The PDK used here is IHP SG13G2 with a modified .lib file: the timing, capacitance and power values were changed, while the .lef, .gds and wire RC files are unchanged. All results below are for the modified .lib, and differ from what the original PDK gives.

$ cat src/rtl/sys_time_sync_gen.sv
// 64-bit system tick counter locked to the EtherCAT SYNC0 pulse.
// Define SYS_TIME_SLEW_EN to correct small drift by rate slewing instead of hard jumps.
module sys_time_sync_gen #(
   parameter int SYNC_LAT = 3,
`ifdef SYS_TIME_SLEW_EN
   parameter int MAX_ERR  = 64,
`endif
   parameter int TO_MULT  = 2
) (
   input  logic        CLK,
   input  logic        RST_N,
   input  logic        SYNC_IN,
   input  logic [63:0] SYNC_TIME,
   input  logic        SYNC_TIME_VALID,
   input  logic [31:0] SYNC_PERIOD,
   output logic [63:0] SYS_TIME,
   output logic        LOCKED,
   output logic        SYNC_PULSE,
   output logic        JUMP
);

   localparam int TO_W = 32 + $clog2(TO_MULT + 1);

   typedef enum logic [1:0] {S_FREE, S_ARMED, S_LOCKED} state_t;

   state_t          state_reg, state_next;
   logic [2:0]      sync_ff_reg;
   logic [63:0]     sys_time_reg, sys_time_next;
   logic [63:0]     cap_reg, cap_next;
   logic [63:0]     ref_reg, ref_next;
   logic [TO_W-1:0] timeout_reg, timeout_next;
   logic [TO_W-1:0] timeout_inc, timeout_lim;
   logic            pulse_reg;
   logic            jump_reg, jump_next;
   logic            sync_edge, period_zero, arm;
   logic [63:0]     sys_inc, lock_time;

   assign sync_edge   = (sync_ff_reg[2:1] == 2'b01);
   assign period_zero = (SYNC_PERIOD == 32'd0);
   assign arm         = SYNC_TIME_VALID && !period_zero;
   assign sys_inc     = sys_time_reg + 64'd1;
   assign lock_time   = cap_reg + 64'(SYNC_LAT);
   assign timeout_inc = timeout_reg + TO_W'(1);
   assign timeout_lim = TO_W'(TO_MULT) * TO_W'(SYNC_PERIOD);

`ifdef SYS_TIME_SLEW_EN
   localparam logic signed [31:0] MAX_ERR_S = 32'(MAX_ERR);

   logic signed [31:0] corr_reg, corr_next;
   logic signed [63:0] err_full;
   logic signed [31:0] err_sat;
   logic               err_small;

   assign err_full = $signed(ref_reg - sys_inc);

   always_comb begin
      if (!err_full[63] && (err_full[62:31] != '0))
         err_sat = 32'sh7FFF_FFFF;
      else if (err_full[63] && (err_full[62:31] != '1))
         err_sat = 32'sh8000_0000;
      else
         err_sat = err_full[31:0];
   end

   assign err_small = (err_sat <= MAX_ERR_S) && (err_sat >= -MAX_ERR_S);
`endif

   always_comb begin
      state_next    = state_reg;
      sys_time_next = sys_inc;
      cap_next      = cap_reg;
      ref_next      = ref_reg;
      timeout_next  = '0;
      jump_next     = 1'b0;
`ifdef SYS_TIME_SLEW_EN
      corr_next     = corr_reg;
`endif
      if (arm) begin
         // A new arm request takes priority over an edge seen in the same cycle.
         state_next = S_ARMED;
         cap_next   = SYNC_TIME;
`ifdef SYS_TIME_SLEW_EN
         corr_next  = '0;
`endif
      end else begin
         case (state_reg)
            S_ARMED: begin
               if (sync_edge) begin
                  sys_time_next = lock_time;
                  ref_next      = lock_time + {32'd0, SYNC_PERIOD};
                  jump_next     = 1'b1;
                  state_next    = S_LOCKED;
               end
            end
            S_LOCKED: begin
               if (period_zero) begin
                  state_next = S_FREE;
`ifdef SYS_TIME_SLEW_EN
                  corr_next  = '0;
`endif
               end else if (sync_edge) begin
                  ref_next = ref_reg + {32'd0, SYNC_PERIOD};
`ifdef SYS_TIME_SLEW_EN
                  // Small errors replace any leftover correction; large ones snap.
                  if (err_small) begin
                     corr_next = err_sat;
                  end else begin
                     sys_time_next = ref_reg;
                     corr_next     = '0;
                     jump_next     = 1'b1;
                  end
`else
                  if (ref_reg != sys_inc) begin
                     sys_time_next = ref_reg;
                     jump_next     = 1'b1;
                  end
`endif
               end else if (timeout_inc >= timeout_lim) begin
                  state_next = S_FREE;
`ifdef SYS_TIME_SLEW_EN
                  corr_next  = '0;
`endif
               end else begin
                  timeout_next = timeout_inc;
`ifdef SYS_TIME_SLEW_EN
                  if (corr_reg > 0) begin
                     sys_time_next = sys_time_reg + 64'd2;
                     corr_next     = corr_reg - 32'sd1;
                  end else if (corr_reg < 0) begin
                     sys_time_next = sys_time_reg;
                     corr_next     = corr_reg + 32'sd1;
                  end
`endif
               end
            end
            default: ;
         endcase
      end
   end

   always_ff @(posedge CLK or negedge RST_N) begin
      if (!RST_N) begin
         state_reg    <= S_FREE;
         sync_ff_reg  <= '0;
         sys_time_reg <= '0;
         cap_reg      <= '0;
         ref_reg      <= '0;
         timeout_reg  <= '0;
         pulse_reg    <= 1'b0;
         jump_reg     <= 1'b0;
      end else begin
         state_reg    <= state_next;
         sync_ff_reg  <= {sync_ff_reg[1:0], SYNC_IN};
         sys_time_reg <= sys_time_next;
         cap_reg      <= cap_next;
         ref_reg      <= ref_next;
         timeout_reg  <= timeout_next;
         pulse_reg    <= sync_edge;
         jump_reg     <= jump_next;
      end
   end

`ifdef SYS_TIME_SLEW_EN
   always_ff @(posedge CLK or negedge RST_N) begin
      if (!RST_N)
         corr_reg <= '0;
      else
         corr_reg <= corr_next;
   end
`endif

   assign SYS_TIME   = sys_time_reg;
   assign LOCKED     = (state_reg == S_LOCKED);
   assign SYNC_PULSE = pulse_reg;
   assign JUMP       = jump_reg;

endmodule

$ cat config.mk
export PLATFORM = ihp-sg13g2
export DESIGN_NAME = sys_time_sync_gen
export DESIGN_NICKNAME = d
export VERILOG_FILES = /design/src/rtl/sys_time_sync_gen.sv
export SDC_FILE = /design/constraint.sdc
export NUM_CORES = 1
export LEC_CHECK = 0
export BUFFER_PORTS_ARGS = -buffer_cell sg13g2_buf_2
export CAP_MARGIN = 0
export CELL_PAD_IN_SITES_DETAIL_PLACEMENT = 1
export CELL_PAD_IN_SITES_GLOBAL_PLACEMENT = 2
export CORE_MARGIN = 20
export CORE_UTILIZATION = 39
export CTS_CLUSTER_DIAMETER = 50
export DETAILED_ROUTE_END_ITERATION = 8
export LIB_FILES = /design/modified/sg13g2_stdcell_typ_1p20V_25C.lib
export PLACE_DENSITY_LB_ADDON = 0.1
export SETUP_SLACK_MARGIN = 0.02
export SLEW_MARGIN = 20
export SYNTH_ARGS = -nofsm -noshare
export SYNTH_HDL_FRONTEND = slang
export SYNTH_SLANG_ARGS = --single-unit
$ cat constraint.sdc
create_clock -name CLK -period 2.85 [get_ports CLK]
set_input_delay 0.1425 -clock CLK [delete_from_list [all_inputs] [get_ports CLK]]
set_output_delay 0.1425 -clock CLK [all_outputs]
set_load 0.03 [all_outputs]
$ cat ihp-sg13g2_excerpts/config.mk
# Excerpt of ihp-sg13g2/config.mk
# The design's config.mk overrides what is set with ?=.
export DONT_USE_CELLS += \
sg13g2_lgcp_1 \
sg13g2_sighold \
sg13g2_slgcp_1 \
sg13g2_dfrbp_2
export MIN_ROUTING_LAYER    ?= Metal2
export MAX_ROUTING_LAYER    ?= Metal5
$ cat ihp-sg13g2_excerpts/tech.lef
# Excerpt of ihp-sg13g2/lef/sg13g2_tech.lef
LAYER Metal1
  TYPE ROUTING ;
  DIRECTION HORIZONTAL ;
  PITCH 0.42 ;
  WIDTH 0.16 ;
END Metal1
LAYER Metal2
  TYPE ROUTING ;
  DIRECTION VERTICAL ;
  PITCH 0.48 ;
  WIDTH 0.20 ;
END Metal2
LAYER Metal3
  TYPE ROUTING ;
  DIRECTION HORIZONTAL ;
  PITCH 0.42 ;
  WIDTH 0.20 ;
END Metal3
LAYER Metal4
  TYPE ROUTING ;
  DIRECTION VERTICAL ;
  PITCH 0.48 ;
  WIDTH 0.20 ;
END Metal4
LAYER Metal5
  TYPE ROUTING ;
  DIRECTION HORIZONTAL ;
  PITCH 0.42 ;
  WIDTH 0.20 ;
END Metal5
# Excerpt of ihp-sg13g2/lef/sg13g2_stdcell.lef
SITE CoreSite
  CLASS CORE ;
  SIZE 0.48 BY 3.78 ;
END CoreSite
$ cat ihp-sg13g2_excerpts/setRC.tcl
# Excerpt of ihp-sg13g2/setRC.tcl
# Resistance in kohm and capacitance in pF, per um of wire. Final timing uses extracted values instead.
set_layer_rc -layer Metal2 -resistance 2.53519E-03 -capacitance 1.69121E-04
set_layer_rc -layer Metal3 -resistance 1.54329E-03 -capacitance 1.82832E-04
set_layer_rc -layer Metal4 -resistance 6.31424E-04 -capacitance 1.66454E-04
set_layer_rc -layer Metal5 -resistance 6.84051E-04 -capacitance 8.57431E-05
set_wire_rc -signal -resistance 2.07259E-03 -capacitance 1.73072E-04
set_wire_rc -clock -resistance 2.48603E-03 -capacitance 1.44812E-04
$ cat ihp-sg13g2_excerpts/modified/cells.lib
/* Modified .lib (not the original IHP SG13G2 values) */
/* An excerpt, not the whole library; the values are the modified ones that the flow read. It holds,
   for a selection of cell families, the type with the most total area after synthesis of run 1.
   Some cells of the worst setup path after synthesis of run 1 are included. Some of that path's
   arcs have their delay table, with only the index points near the path's slews and loads. Where
   several tables fit an arc's edges, the slowest sets its delay; tables that set no delay on this
   path are left out. Further tables are examples, with their first few index points only.
   Everything else is left out. */
/* /design/modified/sg13g2_stdcell_typ_1p20V_25C.lib (modified) */
library (sg13g2_stdcell_typ_1p20V_25C) {
  delay_model : table_lookup;
  capacitive_load_unit (1,pf);
  leakage_power_unit : "1pW";
  time_unit : "1ns";
  voltage_unit : "1V";
  nom_voltage : 1.2;
  power_lut_template (POWER_7x7ds1) {
    variable_1 : input_transition_time;
    variable_2 : total_output_net_capacitance;
  }
  lu_table_template (TIMING_DELAY_7x7ds1) {
    variable_1 : input_net_transition;
    variable_2 : total_output_net_capacitance;
  }
  power_lut_template (passive_POWER_7x1ds1) {
    variable_1 : input_transition_time;
  }
  cell (sg13g2_a21oi_1) {
    area : 9.072;
    cell_leakage_power : 146.531;
    pin (Y) {
      direction : "output";
      function : "!((A1*A2)+B1)";
      max_capacitance : 0.3;
    }
    pin (A1) {
      direction : "input";
      capacitance : 0.00271253;
    }
    pin (A2) {
      direction : "input";
      capacitance : 0.00274454;
    }
    pin (B1) {
      direction : "input";
      capacitance : 0.00259046;
    }
  }
  cell (sg13g2_a221oi_1) {
    area : 14.5152;
    pin (Y) {
      direction : "output";
      function : "!((A1*A2)+(B1*B2)+C1)";
      max_capacitance : 0.3;
      timing () {
        related_pin : "B1";
        timing_sense : negative_unate;
        timing_type : combinational;
        when : "(A1 * !A2 * B2 * !C1)";
        cell_fall (TIMING_DELAY_7x7ds1) {
          index_1 ("0.0186, 0.0966, 0.174");
          index_2 ("0.001, 0.0234");
          values ( \
            "0.035645, 0.109624", \
            "0.0602435, 0.142636", \
            "0.0759017, 0.171772" \
          );
        }
      }
    }
    pin (A1) {
      direction : "input";
      capacitance : 0.0026699;
    }
    pin (A2) {
      direction : "input";
      capacitance : 0.00270222;
    }
    pin (B1) {
      direction : "input";
      capacitance : 0.00263208;
    }
    pin (B2) {
      direction : "input";
      capacitance : 0.00271853;
    }
    pin (C1) {
      direction : "input";
      capacitance : 0.00257031;
    }
  }
  cell (sg13g2_and2_1) {
    area : 9.072;
    cell_leakage_power : 132.106;
    pin (X) {
      direction : "output";
      function : "(A*B)";
      max_capacitance : 0.3;
    }
    pin (A) {
      direction : "input";
      capacitance : 0.00289852;
    }
    pin (B) {
      direction : "input";
      capacitance : 0.00289118;
    }
  }
  cell (sg13g2_and4_1) {
    area : 14.5152;
    pin (X) {
      direction : "output";
      function : "(A*B*C*D)";
      max_capacitance : 0.3;
      timing () {
        related_pin : "C";
        timing_sense : positive_unate;
        timing_type : combinational;
        cell_rise (TIMING_DELAY_7x7ds1) {
          index_1 ("0.0186, 0.0966");
          index_2 ("0.001, 0.0234");
          values ( \
            "0.119396, 0.192625", \
            "0.144307, 0.21779" \
          );
        }
      }
    }
    pin (A) {
      direction : "input";
      capacitance : 0.00270154;
    }
    pin (B) {
      direction : "input";
      capacitance : 0.0028452;
    }
    pin (C) {
      direction : "input";
      capacitance : 0.00283996;
    }
    pin (D) {
      direction : "input";
      capacitance : 0.00284903;
    }
  }
  cell (sg13g2_buf_1) {
    area : 7.2576;
    cell_leakage_power : 159.96;
    pin (X) {
      direction : "output";
      function : "A";
      max_capacitance : 0.3;
      internal_power () {
        related_pin : "A";
        rise_power (POWER_7x7ds1) {
          index_1 ("0.0186, 0.0966, 0.174");
          index_2 ("0.001, 0.0234, 0.039");
          values ( \
            "0.0073716, 0.0079005, 0.00788692", \
            "0.00702153, 0.00745505, 0.00755412", \
            "0.00707054, 0.00738857, 0.00739969" \
          );
        }
      }
    }
    pin (A) {
      direction : "input";
      capacitance : 0.00210495;
    }
  }
  cell (sg13g2_buf_8) {
    area : 23.5872;
    pin (X) {
      direction : "output";
      function : "A";
      max_capacitance : 2.4;
      timing () {
        related_pin : "A";
        timing_sense : positive_unate;
        timing_type : combinational;
        cell_rise (TIMING_DELAY_7x7ds1) {
          index_1 ("0.0186, 0.0966, 0.174");
          index_2 ("0.001, 0.1872");
          values ( \
            "0.049166, 0.113266", \
            "0.0824371, 0.147572", \
            "0.104083, 0.170945" \
          );
        }
      }
    }
    pin (A) {
      direction : "input";
      capacitance : 0.00796618;
    }
  }
  cell (sg13g2_dfrbpq_1) {
    area : 48.9888;
    cell_leakage_power : 607.514;
    pin (Q) {
      direction : "output";
      function : "IQ";
      max_capacitance : 0.3;
      timing () {
        related_pin : "CLK";
        timing_sense : non_unate;
        timing_type : rising_edge;
        cell_rise (TIMING_DELAY_7x7ds1) {
          index_1 ("0.0186, 0.0966");
          index_2 ("0.001, 0.0234");
          values ( \
            "0.156312, 0.221556", \
            "0.193883, 0.259702" \
          );
        }
      }
    }
    pin (CLK) {
      direction : "input";
      capacitance : 0.00282507;
      internal_power () {
        rise_power (passive_POWER_7x1ds1) {
          index_1 ("0.0186, 0.0966");
          values ( \
            "0.0130352, 0.0125794" \
          );
        }
      }
    }
    pin (D) {
      direction : "input";
      capacitance : 0.00144801;
    }
    pin (RESET_B) {
      direction : "input";
      capacitance : 0.00518839;
    }
    ff (IQ,IQN) {
      clear : "RESET_B'";
      clocked_on : "CLK";
      next_state : "D";
    }
  }
  cell (sg13g2_inv_1) {
    area : 5.4432;
    cell_leakage_power : 47.2524;
    pin (Y) {
      direction : "output";
      function : "!(A)";
      max_capacitance : 0.3;
      timing () {
        related_pin : "A";
        timing_sense : negative_unate;
        timing_type : combinational;
        cell_rise (TIMING_DELAY_7x7ds1) {
          index_1 ("0.0186, 0.0966, 0.174");
          index_2 ("0.001, 0.0234");
          values ( \
            "0.0152179, 0.0628237", \
            "0.0294767, 0.0942605", \
            "0.0365999, 0.119162" \
          );
        }
      }
    }
    pin (A) {
      direction : "input";
      capacitance : 0.00306817;
    }
  }
  cell (sg13g2_mux2_1) {
    area : 18.144;
    cell_leakage_power : 201.998;
    pin (X) {
      direction : "output";
      function : "(!S*A0)+(S*A1)";
      max_capacitance : 0.3;
      timing () {
        related_pin : "S";
        timing_sense : positive_unate;
        timing_type : combinational;
        when : "(!A0 * A1)";
        cell_fall (TIMING_DELAY_7x7ds1) {
          index_1 ("0.0186, 0.0966");
          index_2 ("0.001, 0.0234");
          values ( \
            "0.0660209, 0.106203", \
            "0.0846192, 0.12494" \
          );
        }
      }
    }
    pin (A0) {
      direction : "input";
      capacitance : 0.00342008;
    }
    pin (A1) {
      direction : "input";
      capacitance : 0.00354807;
    }
    pin (S) {
      direction : "input";
      capacitance : 0.00621188;
    }
  }
  cell (sg13g2_nand2_1) {
    area : 7.2576;
    cell_leakage_power : 103.182;
    pin (Y) {
      direction : "output";
      function : "!(A*B)";
      max_capacitance : 0.3;
    }
    pin (A) {
      direction : "input";
      capacitance : 0.00256848;
    }
    pin (B) {
      direction : "input";
      capacitance : 0.00265053;
    }
  }
  cell (sg13g2_nand4_1) {
    area : 10.8864;
    pin (Y) {
      direction : "output";
      function : "!(A*B*C*D)";
      max_capacitance : 0.3;
      timing () {
        related_pin : "D";
        timing_sense : negative_unate;
        timing_type : combinational;
        cell_fall (TIMING_DELAY_7x7ds1) {
          index_1 ("0.0186, 0.0966, 0.174");
          index_2 ("0.001, 0.0234");
          values ( \
            "0.0580694, 0.182623", \
            "0.0761558, 0.202989", \
            "0.08855, 0.219405" \
          );
        }
      }
    }
    pin (A) {
      direction : "input";
      capacitance : 0.00255522;
    }
    pin (B) {
      direction : "input";
      capacitance : 0.0026792;
    }
    pin (C) {
      direction : "input";
      capacitance : 0.00269587;
    }
    pin (D) {
      direction : "input";
      capacitance : 0.00266941;
    }
  }
  cell (sg13g2_nor2_1) {
    area : 7.2576;
    cell_leakage_power : 120.239;
    pin (Y) {
      direction : "output";
      function : "!(A+B)";
      max_capacitance : 0.3;
    }
    pin (A) {
      direction : "input";
      capacitance : 0.00258458;
    }
    pin (B) {
      direction : "input";
      capacitance : 0.0024812;
    }
  }
  cell (sg13g2_nor3_2) {
    area : 16.3296;
    pin (Y) {
      direction : "output";
      function : "!(A+B+C)";
      max_capacitance : 0.6;
      timing () {
        related_pin : "C";
        timing_sense : negative_unate;
        timing_type : combinational;
        cell_rise (TIMING_DELAY_7x7ds1) {
          index_1 ("0.0186, 0.0966, 0.174");
          index_2 ("0.001, 0.0468");
          values ( \
            "0.0379643, 0.207891", \
            "0.0570125, 0.231928", \
            "0.0687087, 0.257027" \
          );
        }
      }
    }
    pin (A) {
      direction : "input";
      capacitance : 0.00489574;
    }
    pin (B) {
      direction : "input";
      capacitance : 0.00488903;
    }
    pin (C) {
      direction : "input";
      capacitance : 0.00473607;
    }
  }
  cell (sg13g2_o21ai_1) {
    area : 9.072;
    cell_leakage_power : 116.509;
    pin (Y) {
      direction : "output";
      function : "!((A1+A2)*B1)";
      max_capacitance : 0.3;
      timing () {
        related_pin : "A1";
        timing_sense : negative_unate;
        timing_type : combinational;
        cell_fall (TIMING_DELAY_7x7ds1) {
          index_1 ("0.0186, 0.0966, 0.174");
          index_2 ("0.001, 0.0234, 0.039");
          values ( \
            "0.0301228, 0.0918996, 0.133962", \
            "0.0475879, 0.114761, 0.157128", \
            "0.0584259, 0.134094, 0.178134" \
          );
        }
      }
    }
    pin (A1) {
      direction : "input";
      capacitance : 0.00421444;
    }
    pin (A2) {
      direction : "input";
      capacitance : 0.00417575;
    }
    pin (B1) {
      direction : "input";
      capacitance : 0.00401204;
    }
  }
  cell (sg13g2_or2_1) {
    area : 9.072;
    cell_leakage_power : 153.959;
    pin (X) {
      direction : "output";
      function : "(A+B)";
      max_capacitance : 0.3;
    }
    pin (A) {
      direction : "input";
      capacitance : 0.00244406;
    }
    pin (B) {
      direction : "input";
      capacitance : 0.00227415;
    }
  }
  cell (sg13g2_or4_1) {
    area : 14.5152;
    pin (X) {
      direction : "output";
      function : "(A+B+C+D)";
      max_capacitance : 0.3;
      timing () {
        related_pin : "D";
        timing_sense : positive_unate;
        timing_type : combinational;
        cell_fall (TIMING_DELAY_7x7ds1) {
          index_1 ("0.0186, 0.0966");
          index_2 ("0.001, 0.0234");
          values ( \
            "0.136495, 0.220616", \
            "0.161579, 0.246042" \
          );
        }
      }
    }
    pin (A) {
      direction : "input";
      capacitance : 0.00256197;
    }
    pin (B) {
      direction : "input";
      capacitance : 0.00247218;
    }
    pin (C) {
      direction : "input";
      capacitance : 0.00243975;
    }
    pin (D) {
      direction : "input";
      capacitance : 0.00235847;
    }
  }
  cell (sg13g2_xnor2_1) {
    area : 14.5152;
    cell_leakage_power : 177.238;
    pin (Y) {
      direction : "output";
      function : "!(A^B)";
      max_capacitance : 0.3;
      timing () {
        related_pin : "B";
        timing_sense : positive_unate;
        timing_type : combinational;
        when : "A";
        cell_rise (TIMING_DELAY_7x7ds1) {
          index_1 ("0.0966, 0.174");
          index_2 ("0.001, 0.0234");
          values ( \
            "0.0953144, 0.160229", \
            "0.115595, 0.181359" \
          );
        }
      }
      internal_power () {
        related_pin : "B";
        rise_power (POWER_7x7ds1) {
          index_1 ("0.0186, 0.0966");
          index_2 ("0.001, 0.0234, 0.039");
          values ( \
            "0.00668191, 0.00665414, 0.00650255", \
            "0.00639867, 0.0065311, 0.00649892" \
          );
        }
      }
    }
    pin (A) {
      direction : "input";
      capacitance : 0.00483474;
    }
    pin (B) {
      direction : "input";
      capacitance : 0.00437595;
    }
  }
}
# results with the modified .lib
Word-level counts from Yosys, hierarchy flattened --
Index checks and enable logic that the tools add are counted.
Word-level totals: register bits 233, latch bits 0, memory bits (writable) 0, bits in read-only memories 0, input port bits 100, output and inout bits 67, logic and storage cells 59, memories kept 0
Cells by class: $add $sub $neg 5, multipliers 0, div/mod/pow operators 0, order comparisons 1, equal/unequal tests 10, shift-type cells 0, multiplexer cells 27, bitwise operators 1, reductions and logical operators 7
Operators with widths (count):
- $mux 64 | 8
- $pmux 64 s2 | 2
- $mux 34 | 5
- $add 64x32->64 | 2
- $add 64x1->64 const B | 1
- $add 64x2->64 const B | 1
- $ne 64x64->1 | 1
- $add 34x1->34 const B | 1
- $ge 34x33->1 | 1
- $logic_not 32->1 | 1
- $mux 2 | 5
- $mux 1 | 5
- $reduce_and 5->1 | 1
- $eq 2x1->1 const B | 2
- $ne 2x2->1 const B | 2
- $ne 4x1->1 const B | 1
- $ne 4x2->1 const B | 1
- $pmux 2 s2 | 1
- $reduce_and 4->1 | 1
- $ne 3x3->1 const B | 1
- $reduce_bool 3->1 | 1
- $eq 2x2->1 const B | 1
- $ne 2x1->1 const B | 1
- $pmux 1 s2 | 1
- other kinds (4) | 4

Depth between registers and ports, before layout --
Gate-level depths: netlist of run 1.
word-level depth 7, gate-level depth with buffers 26, gate-level depth less buffers 17

Least setup slack after synthesis of run 1 --
Ideal clock, no wire load.
path type register to register, start point reg cap_reg[0], end point reg ref_reg[59], setup time 0.132 ns, arrival time 2.414 ns, slack 0.304 ns, cell stages (with the launch flop) 24, period minus slack after synthesis 2.546 ns, cell sequence dfrbpq_1 -> buf_16 -> o21ai_1 -> buf_8 -> nor4_2 -> buf_8 -> and4_1 -> buf_8 -> nand4_1 -> a221oi_1 -> xnor2_1 -> and3_2 -> a221oi_1 -> nor3_2 -> nand4_1 -> o21ai_1 -> a221oi_1 -> buf_4 -> or4_1 -> buf_4 -> or4_1 -> buf_4 -> mux2_1 -> a221oi_1
Between the ends: longest elaborated chain between the ends 4
RTL lines:
- from (decl) | RTL line 29 | logic [63:0] cap_reg, cap_next;
- from (signal assigned) | RTL line 155 | cap_reg <= cap_next;
- $add 64x2->64 | RTL line 42 | assign lock_time = cap_reg + 64'(SYNC_LAT);
- $add 64x32->64 | RTL line 90 | ref_next = lock_time + {32'd0, SYNC_PERIOD};
- $mux 64 | RTL line 88 | if (sync_edge) begin
- $pmux 64 s2 | RTL line 86 | case (state_reg)
- to (signal assigned) | RTL line 156 | ref_reg <= ref_next;
- to (decl) | RTL line 30 | logic [63:0] ref_reg, ref_next;
No other way between the ends. The select of a mux whose other input is x is not followed. A chain may end at the register's enable or synchronous reset.

Worst setup path after layout of run 1 --
start point reg cap_reg[2], end point reg ref_reg[54]
Same word-level chain as after synthesis.

Use of the excerpt's cells after synthesis of run 1 --
Cells by type:
- dfrbpq_1 | count 232, total area 11365.4 µm²
- xnor2_1 | count 168, total area 2438.6 µm²
- buf_1 | count 288, total area 2090.2 µm²
- o21ai_1 | count 226, total area 2050.3 µm²
- nand2_1 | count 240, total area 1741.8 µm²
- mux2_1 | count 81, total area 1469.7 µm²
- nor2_1 | count 169, total area 1226.5 µm²
- a21oi_1 | count 125, total area 1134.0 µm²
- nand4_1 | count 55, total area 598.8 µm²
- inv_1 | count 102, total area 555.2 µm²
- and2_1 | count 55, total area 499.0 µm²
- a221oi_1 | count 26, total area 377.4 µm²
- or2_1 | count 37, total area 335.7 µm²
- buf_8 | count 13, total area 306.6 µm²
- and4_1 | count 16, total area 232.2 µm²
- nor3_2 | count 4, total area 65.3 µm²
- or4_1 | count 3, total area 43.5 µm²
- other types (18) | count 577, total area 6675.8 µm²
- all cells | count 2417, total area 33205.9 µm²

Slew, load and delay along the worst setup path after synthesis of run 1 --
Ideal clock, no wire load.
Launch: path type register to register, clock arrival at the launching flip-flop 0.0000 ns
Arcs:
- dfrbpq_1 | pins CLK -> Q, edge in and out rise -> rise, input transition 0.0000 ns, fanout 1, load 0.0161 pF, arc delay 0.1913 ns
- buf_16 | pins A -> X, edge in and out rise -> rise, input transition 0.0752 ns, fanout 8, load 0.0265 pF, arc delay 0.0778 ns
- o21ai_1 | pins A1 -> Y, edge in and out rise -> fall, input transition 0.0204 ns, fanout 1, load 0.0078 pF, arc delay 0.0494 ns
- buf_8 | pins A -> X, edge in and out fall -> fall, input transition 0.0423 ns, fanout 10, load 0.0299 pF, arc delay 0.0744 ns
- nor4_2 | pins B -> Y, edge in and out fall -> rise, input transition 0.0242 ns, fanout 1, load 0.0081 pF, arc delay 0.1237 ns
- buf_8 | pins A -> X, edge in and out rise -> rise, input transition 0.1089 ns, fanout 8, load 0.0237 pF, arc delay 0.0938 ns
- and4_1 | pins C -> X, edge in and out rise -> rise, input transition 0.0259 ns, fanout 1, load 0.0081 pF, arc delay 0.1450 ns
- buf_8 | pins A -> X, edge in and out rise -> rise, input transition 0.0517 ns, fanout 7, load 0.0210 pF, arc delay 0.0702 ns
- nand4_1 | pins D -> Y, edge in and out rise -> fall, input transition 0.0224 ns, fanout 2, load 0.0070 pF, arc delay 0.0923 ns
- a221oi_1 | pins B1 -> Y, edge in and out fall -> rise, input transition 0.0813 ns, fanout 3, load 0.0098 pF, arc delay 0.1532 ns
- xnor2_1 | pins B -> Y, edge in and out rise -> rise, input transition 0.1486 ns, fanout 2, load 0.0080 pF, arc delay 0.1293 ns
- and3_2 | pins C -> X, edge in and out rise -> rise, input transition 0.1078 ns, fanout 3, load 0.0083 pF, arc delay 0.1518 ns
- a221oi_1 | pins B1 -> Y, edge in and out rise -> fall, input transition 0.0396 ns, fanout 1, load 0.0046 pF, arc delay 0.0545 ns
- nor3_2 | pins C -> Y, edge in and out fall -> rise, input transition 0.0600 ns, fanout 2, load 0.0057 pF, arc delay 0.0659 ns
- nand4_1 | pins D -> Y, edge in and out rise -> fall, input transition 0.0642 ns, fanout 1, load 0.0039 pF, arc delay 0.0852 ns
- o21ai_1 | pins A2 -> Y, edge in and out fall -> rise, input transition 0.0675 ns, fanout 4, load 0.0122 pF, arc delay 0.1026 ns
- a221oi_1 | pins B1 -> Y, edge in and out rise -> fall, input transition 0.1030 ns, fanout 1, load 0.0033 pF, arc delay 0.0701 ns
- buf_4 | pins A -> X, edge in and out fall -> fall, input transition 0.0572 ns, fanout 6, load 0.0281 pF, arc delay 0.0879 ns
- or4_1 | pins B -> X, edge in and out fall -> fall, input transition 0.0327 ns, fanout 1, load 0.0033 pF, arc delay 0.1892 ns
- buf_4 | pins A -> X, edge in and out fall -> fall, input transition 0.0418 ns, fanout 3, load 0.0081 pF, arc delay 0.0691 ns
- or4_1 | pins D -> X, edge in and out fall -> fall, input transition 0.0197 ns, fanout 1, load 0.0033 pF, arc delay 0.1455 ns
- buf_4 | pins A -> X, edge in and out fall -> fall, input transition 0.0418 ns, fanout 3, load 0.0128 pF, arc delay 0.0719 ns
- mux2_1 | pins S -> X, edge in and out fall -> fall, input transition 0.0226 ns, fanout 1, load 0.0025 pF, arc delay 0.0697 ns
- a221oi_1 | pins C1 -> Y, edge in and out fall -> rise, input transition 0.0208 ns, fanout 1, load 0.0014 pF, arc delay 0.0506 ns
At the end point: arrival time 2.4144 ns, required time 2.7184 ns, slack 0.3040 ns

# results with the modified .lib
==> results.py, run 1 <==
metrics = {
    "outcome": {
        "status": "finished, final reports clean",
    },
    "critical_path": {
        "critPathKind": "reg -> reg",
        "cpPeakStageDelay_ns": 0.25,
        "crit_required_ns": 2.97,
        "endpoint_kind": "flip-flop",
        "crit_buf_inv": 5,
        "start_kind": "flip-flop",
        "arrival_ns": 2.81,
        "crit_chain": "o21ai_1, buf_1, nor4_2, and4_2, xnor2_1, mux2_1, xnor2_1, nor4_1, o21ai_1, nand4_1, nand4_1, o21ai_1, buf_2, a221oi_1, buf_4, buf_1, or3_1, buf_2, nor3_1, o21ai_1, a22oi_1",
        "cp_slowest_cell": "and4_2",
        "crit_top_cell": "o21ai_1",
        "cp_max_fo": 7,
        "cpLargestDelayFamily": "simple AND/OR/NAND/NOR gates",
    },
    "route": {
        "routed_wl_um": 87540,
        "ant_nets": 0,
        "drc": 0,
        "dr.pass1.iters": 5,
        "wl_per_cell_um": 33.47,
        "initialDrtViolationCount": 746,
        "post_drt_via_cell_ratio": 6.499,
        "vias": 16995,
    },
    "sta": {
        "max_freq_mhz": 371.8,
        "worst_pin_slew_ns": 0.4368,
        "hold_viol": 0,
        "slew_headroom": 0.8258,
        "skew_ns": 0.008818,
        "setup_tns_ns": 0,
        "rsz0062_at_grt": "yes",
        "slew_viol_final": 0,
        "period_share": 0.9437,
        "final-setup-viol-count": 0,
        "period_minus_slack_ns": 2.690,
        "drv_fanout": 0,
    },
    "power_and_ir_drop": {
        "power_density_mw_per_mm2": 432.3,
        "vdd_drop_max_mv": 15.57,
        "p_leak_nw": 3934,
    },
    "synthesis": {
        "synth_comb_area_leader": "simple AND/OR/NAND/NOR gates",
        "synth_mux_area_frac": 0.04426,
        "ys_seq_area_frac": 0.3423,
        "netlist_area_mm2": 0.03321,
        "yosysWarnings": 1,
        "synth_top_area_share": 0.3423,
        "avgSynthCellArea_um2": 13.74,
        "synth-xor-area-share": 0.1150,
        "synth_area_leaders": "dfrbpq_1 34%, xnor2_1 7.3%, buf_1 6.3%, o21ai_1 6.2%, nand2_1 5.2%",
        "yosys.area.top_type": "dfrbpq_1",
        "synth.distinct_cells": 35,
        "synthTopCellsByCount": "288 x buf_1, 240 x nand2_1, 232 x dfrbpq_1, 226 x o21ai_1, 169 x nor2_1",
        "synth_cells": 2417,
        "synth_seq_cells": 232,
        "syn_nets": 2517,
        "synth.most_common_cell": "buf_1",
        "synth_compound_area_frac": 0.1483,
        "synth-simple-area-share": 0.2373,
        "ys.flop_type": "dfrbpq_1",
    },
    "grt": {
        "grt_usage": 0.1017,
        "grt_max_degree": 9,
        "antenna_found_initial": 0,
        "overflow": 0,
        "grt_pass1_vias": 17928,
        "grt_pass1_wl_um": 131200,
    },
    "cts": {
        "root_buffer": "buf_16",
        "cts_buffers": 62,
        "clk_latency_ns": 0.25,
        "cts_tree": "built",
        "clockBufferDepth": 3,
        "clkTransAtPathRegs_ns": 0.02,
        "htree_levels": 3,
        "cts.sink_count": 232,
    },
    "finish": {
        "drive_gt1_frac": 0.1247,
        "final_nets": 2672,
        "stdcell_area_mm2": 0.03819,
        "fillers": 5833,
        "area_growth_pct": 15.00,
        "antenna_cells": 0,
    },
    "floorplanning": {
        "io_pins": 167,
        "start_util": 0.3968,
        "die_y_um": 331.8,
        "die_area_mm2": 0.1101,
        "rows": 76,
        "core_region_area_mm2": 0.08370,
        "die_w_um": 331.8,
        "tap_cells": 0,
    },
    "placement": {
        "dp_hpwl_um": 70330,
        "place.port_buffers": 166,
        "gp_congestion": 0.5079,
        "dpl-instance-area_mm2": 0.03326,
    },
    "hold_path": {
        "worstHoldPathType": "in -> reg",
    },
    "job": {
        "drv_cap": 0,
    },
}
## cell families after synthesis
logic type / after synthesis
buffers and inverters: 465
muxes: 81
and+or+nand+nor: 880
AOI/OAI and AO/OA: 496
xor gates and xnor gates: 263
DFF: 232
## placed cells by master, fill, tap and decap left out, types with 26 or more instances in the layout
master,count
nand2_1,240
dfrbpq_1,232
o21ai_1,226
buf_1,215
buf_2,186
nor2_1,169
xnor2_1,168
a21oi_1,124
inv_1,109
xor2_1,95
nand3_1,81
mux2_1,80
a22oi_1,80
buf_16,78
nor3_1,57
and2_1,55
nand4_1,55
dlygate4sd3_1,46
a21o_1,39
nor4_1,39
or2_1,37
nand2b_1,34
a221oi_1,26
## final timing paths
| path | end | slack, ns | start | depth (start not counted) |
|---|---|---|---|---|
| max in group asynchronous | cap_reg[9] | 1.71 | RST_N | 5 |
| min | cap_reg[23] | 0.05 | SYNC_TIME[23] | 3 |
| max reg2reg | ref_reg[54] | 0.16 | cap_reg[2] | 21 |
| max | ref_reg[54] | 0.16 | cap_reg[2] | 21 |
| min reg2reg | sync_ff_reg[1] | 0.19 | sync_ff_reg[0] | 0 |
| min in group asynchronous | timeout_reg[28] | 0.16 | RST_N | 1 |
## area by class of cell
| type | count | area [um^2] | share of cell area |
|---|---|---|---|
| multi-input combinational | 1720 | 18230 | 0.4773 |
| sequential | 232 | 11370 | 0.2976 |
| clock inverter | 19 | 147.0 | 0.003848 |
| timing repair buffer | 453 | 4113 | 0.1077 |
| clock buffer | 88 | 3774 | 0.09882 |
| inverter | 103 | 562.5 | 0.01473 |
## power breakdown
part           internal (mW)  switching (mW)
logic                   1.16            1.52
clock network           5.49            1.53
registers               6.21           0.602
## repair_timing
| item | CTS | global route |
|---|---|---|
| gates resized for setup | 2 | 21 |
| setup buffers | 0 | 12 |
| setup endpoints to repair | 1 | 55 |
| hold buffers | 39 | 7 |
| hold endpoints to repair | 39 | 7 |
| pin swaps | 0 | 14 |
## per-stage QoR
step / utilization / total power, mW / instances / setup WS (ns) / hold slack [ns]
4_1_cts: 0.4521 / 16.53 / 2596 / 0.02240 / 0.0007247
3_5_place_dp: 0.3974 / 9.454 / 2450 / -0.08382 / 0.1866
3_3_place_gp: 0.3974 / 9.393 / 2450 / -0.04393 / 0.1845
6_report: 0.4563 / 16.51 / 2615 / 0.1603 / 0.04514
2_1_floorplan: - / 8.643 / 2417 / 0.3040 / 0.1747
5_1_grt: 0.4563 / 17.07 / 2615 / -0.01472 / 0.0003493
## worst min-delay path, stage by stage
cell,delay [ns]
buf_2,0.06
nand2_1,0.03
o21ai_1,0.02
## metal layers
metal / vias up / wire length (um) / global-route usage
Metal5: - / 0 / 0
Metal4: 0 / 1536 / 0.001571
Metal3: 207 / 39510 / 0.1674
Metal2: 8139 / 46490 / 0.2457
Metal1: 8649 / - / -
No activity file was read; power rests on OpenSTA's default activity.
==> inputs of run 2 (changes only) <==
SETUP_SLACK_MARGIN = 0.3   (was 0.02)
# results with the modified .lib
==> results.py, run 2 (same netlist as run 1, synthesis figures left out) <==
metrics = {
    "cts": {
        "clkTransAtPathRegs_ns": 0.02,
        "clk_latency_ns": 0.25,
        "clockBufferDepth": 3,
        "cts_buffers": 62,
        "root_buffer": "buf_16",
        "cts_tree": "built",
        "cts.sink_count": 232,
        "htree_levels": 3,
    },
    "grt": {
        "antenna_found_initial": 0,
        "grt_pass1_vias": 18345,
        "grt_pass1_wl_um": 134300,
        "grt_max_degree": 9,
        "overflow": 0,
        "grt_usage": 0.1040,
    },
    "finish": {
        "fin_cells": 2755,
        "antenna_cells": 0,
        "stdcell_area_mm2": 0.03987,
        "final_common_cell": "buf_1",
        "final_nets": 2812,
        "mostFrequentLayoutCells": "316 x buf_1, 233 x nand2_1, 226 x o21ai_1",
        "drive_gt1_frac": 0.1612,
        "area_growth_pct": 20.05,
    },
    "outcome": {
        "status": "finished, final reports clean",
    },
    "route": {
        "routed_wl_um": 90430,
        "ant_nets": 0,
        "dr_wl_metal4_um": 1898,
        "top_layer_used": "Metal4",
        "post_drt_via_cell_ratio": 6.390,
        "vias": 17605,
        "wl_metal3_um": 40090,
        "wl_per_cell_um": 32.83,
        "wl_metal2_um": 48440,
        "drc": 0,
        "dr.pass1.iters": 5,
        "initialDrtViolationCount": 724,
    },
    "power_and_ir_drop": {
        "p_leak_nw": 3789,
        "p_sw_frac": 0.2229,
        "power_frac_seq": 0.410,
        "p_int_mw": 12.95,
        "p_comb_frac": 0.169,
        "p_sw_mw": 3.715,
        "clkPwrFrac": 0.422,
        "power_density_mw_per_mm2": 418.0,
        "vdd_drop_max_mv": 15.61,
    },
    "placement": {
        "dp.cells": 2450,
        "place.port_buffers": 166,
        "dpl-instance-area_mm2": 0.03326,
        "dp_hpwl_um": 70330,
        "dpl_worst_slack_ns": -0.08382,
        "gp_congestion": 0.5079,
    },
    "floorplanning": {
        "die_area_mm2": 0.1101,
        "tap_cells": 0,
        "core_region_area_mm2": 0.08370,
        "start_util": 0.3968,
        "rows": 76,
        "die_w_um": 331.8,
        "io_pins": 167,
        "die_y_um": 331.8,
    },
    "critical_path": {
        "start_kind": "flip-flop",
        "reg2reg_slack_ns": 0.08,
        "arrival_ns": 2.89,
        "crit_top_cell": "buf_1",
        "r2r_end": "SYS_TIME[28]",
        "r2r-start": "cap_reg[6]",
        "startpoint": "cap_reg[6]",
        "critPathKind": "reg -> reg",
        "reg2regPathDepth": 36,
        "cp_slowest_cell": "dfrbpq_2",
        "crit_required_ns": 2.97,
        "cp_max_fo": 7,
        "crit_end": "SYS_TIME[28]",
        "cpPeakStageDelay_ns": 0.20,
        "endpoint_kind": "flip-flop",
    },
    "sta": {
        "slew_headroom": 0.8167,
        "setup_tns_ns": 0,
        "rsz0062_at_grt": "yes",
        "period_minus_slack_ns": 2.771,
        "drv_fanout": 0,
        "period_share": 0.9723,
        "slew_viol_final": 0,
        "final-setup-viol-count": 0,
        "hold_viol": 0,
        "max_freq_mhz": 360.9,
        "skew_ns": 0.008262,
        "timing.final.ws_setup_ns": 0.07894,
        "worst_pin_slew_ns": 0.4596,
    },
    "hold_path": {
        "worstHoldPathType": "in -> reg",
    },
    "job": {
        "drv_cap": 0,
    },
}
==> run 2: cell count changes in the layout (fill, tap and decap cells not counted), sizes merged <==
cell and change:
dlygate4sd3 +1, buf +139
==> run 2: how the worst min path moves through the flow <==
stage	startpoint	slack (ns)	cells after the start	to
global route	SYNC_TIME[7]	0.0003	2	cap_reg[7]
finish	SYNC_TIME[23]	0.05	3	cap_reg[23]
floorplan	SYNC_IN	0.17	0	sync_ff_reg[0]
global placement	sync_ff_reg[0]	0.18	0	sync_ff_reg[1]
detailed placement	sync_ff_reg[0]	0.19	0	sync_ff_reg[1]
CTS	SYNC_TIME[23]	0.0007	3	cap_reg[23]
==> run 2: power groups by stage <==
stage,clock network (mW),registers [mW],logic (mW)
final,7.03,6.83,2.81
after global routing,7.21,6.92,3.09
after CTS,7.04,6.82,2.74
after detailed placement,0,6.85,2.61
after global placement,0,6.82,2.57
after floorplan,0,6.61,2.03
==> run 2: metrics by stage <==
step | utilization | hold WS [ns] | total power, mW
floorplan | - | 0.1747 | 8.643
global placement | 0.3974 | 0.1845 | 9.393
detailed placement | 0.3974 | 0.1866 | 9.454
CTS | 0.4632 | 0.0007247 | 16.61
global route | 0.4763 | 0.0003076 | 17.22
finish | 0.4763 | 0.04533 | 16.66
==> run 2: area by class of cell <==
type | instances | area [um^2]
timing repair buffer | 593 | 5382
multi-input combinational | 1720 | 18600
inverter | 103 | 567.9
fill | 5818 | 43830
sequential | 232 | 11390
clock buffer | 88 | 3774
clock inverter | 19 | 147.0
==> run 2: worst max-delay path: cells and delay by family (launching register included) <==
family,cells,cell delay (ns)
compound gates,2,0.13
simple gates,4,0.37
xor+xnor,1,0.12
flops,1,0.20
buf+inv,29,1.81
==> run 2: per-layer routing <==
layer,track usage,up-vias
Metal1,-,8927
Metal2,0.2533,8420
Metal3,0.1694,258
Metal4,0.001571,0
Metal5,0,-
==> run 2: timing repair <==
action | CTS | global route
gates resized for setup | 42 | 107
pin swaps | 36 | 58
endpoints found under the setup margin | 59 | 68
setup buffers | 93 | 58
hold buffers | 39 | 8
hold endpoints to repair | 39 | 8
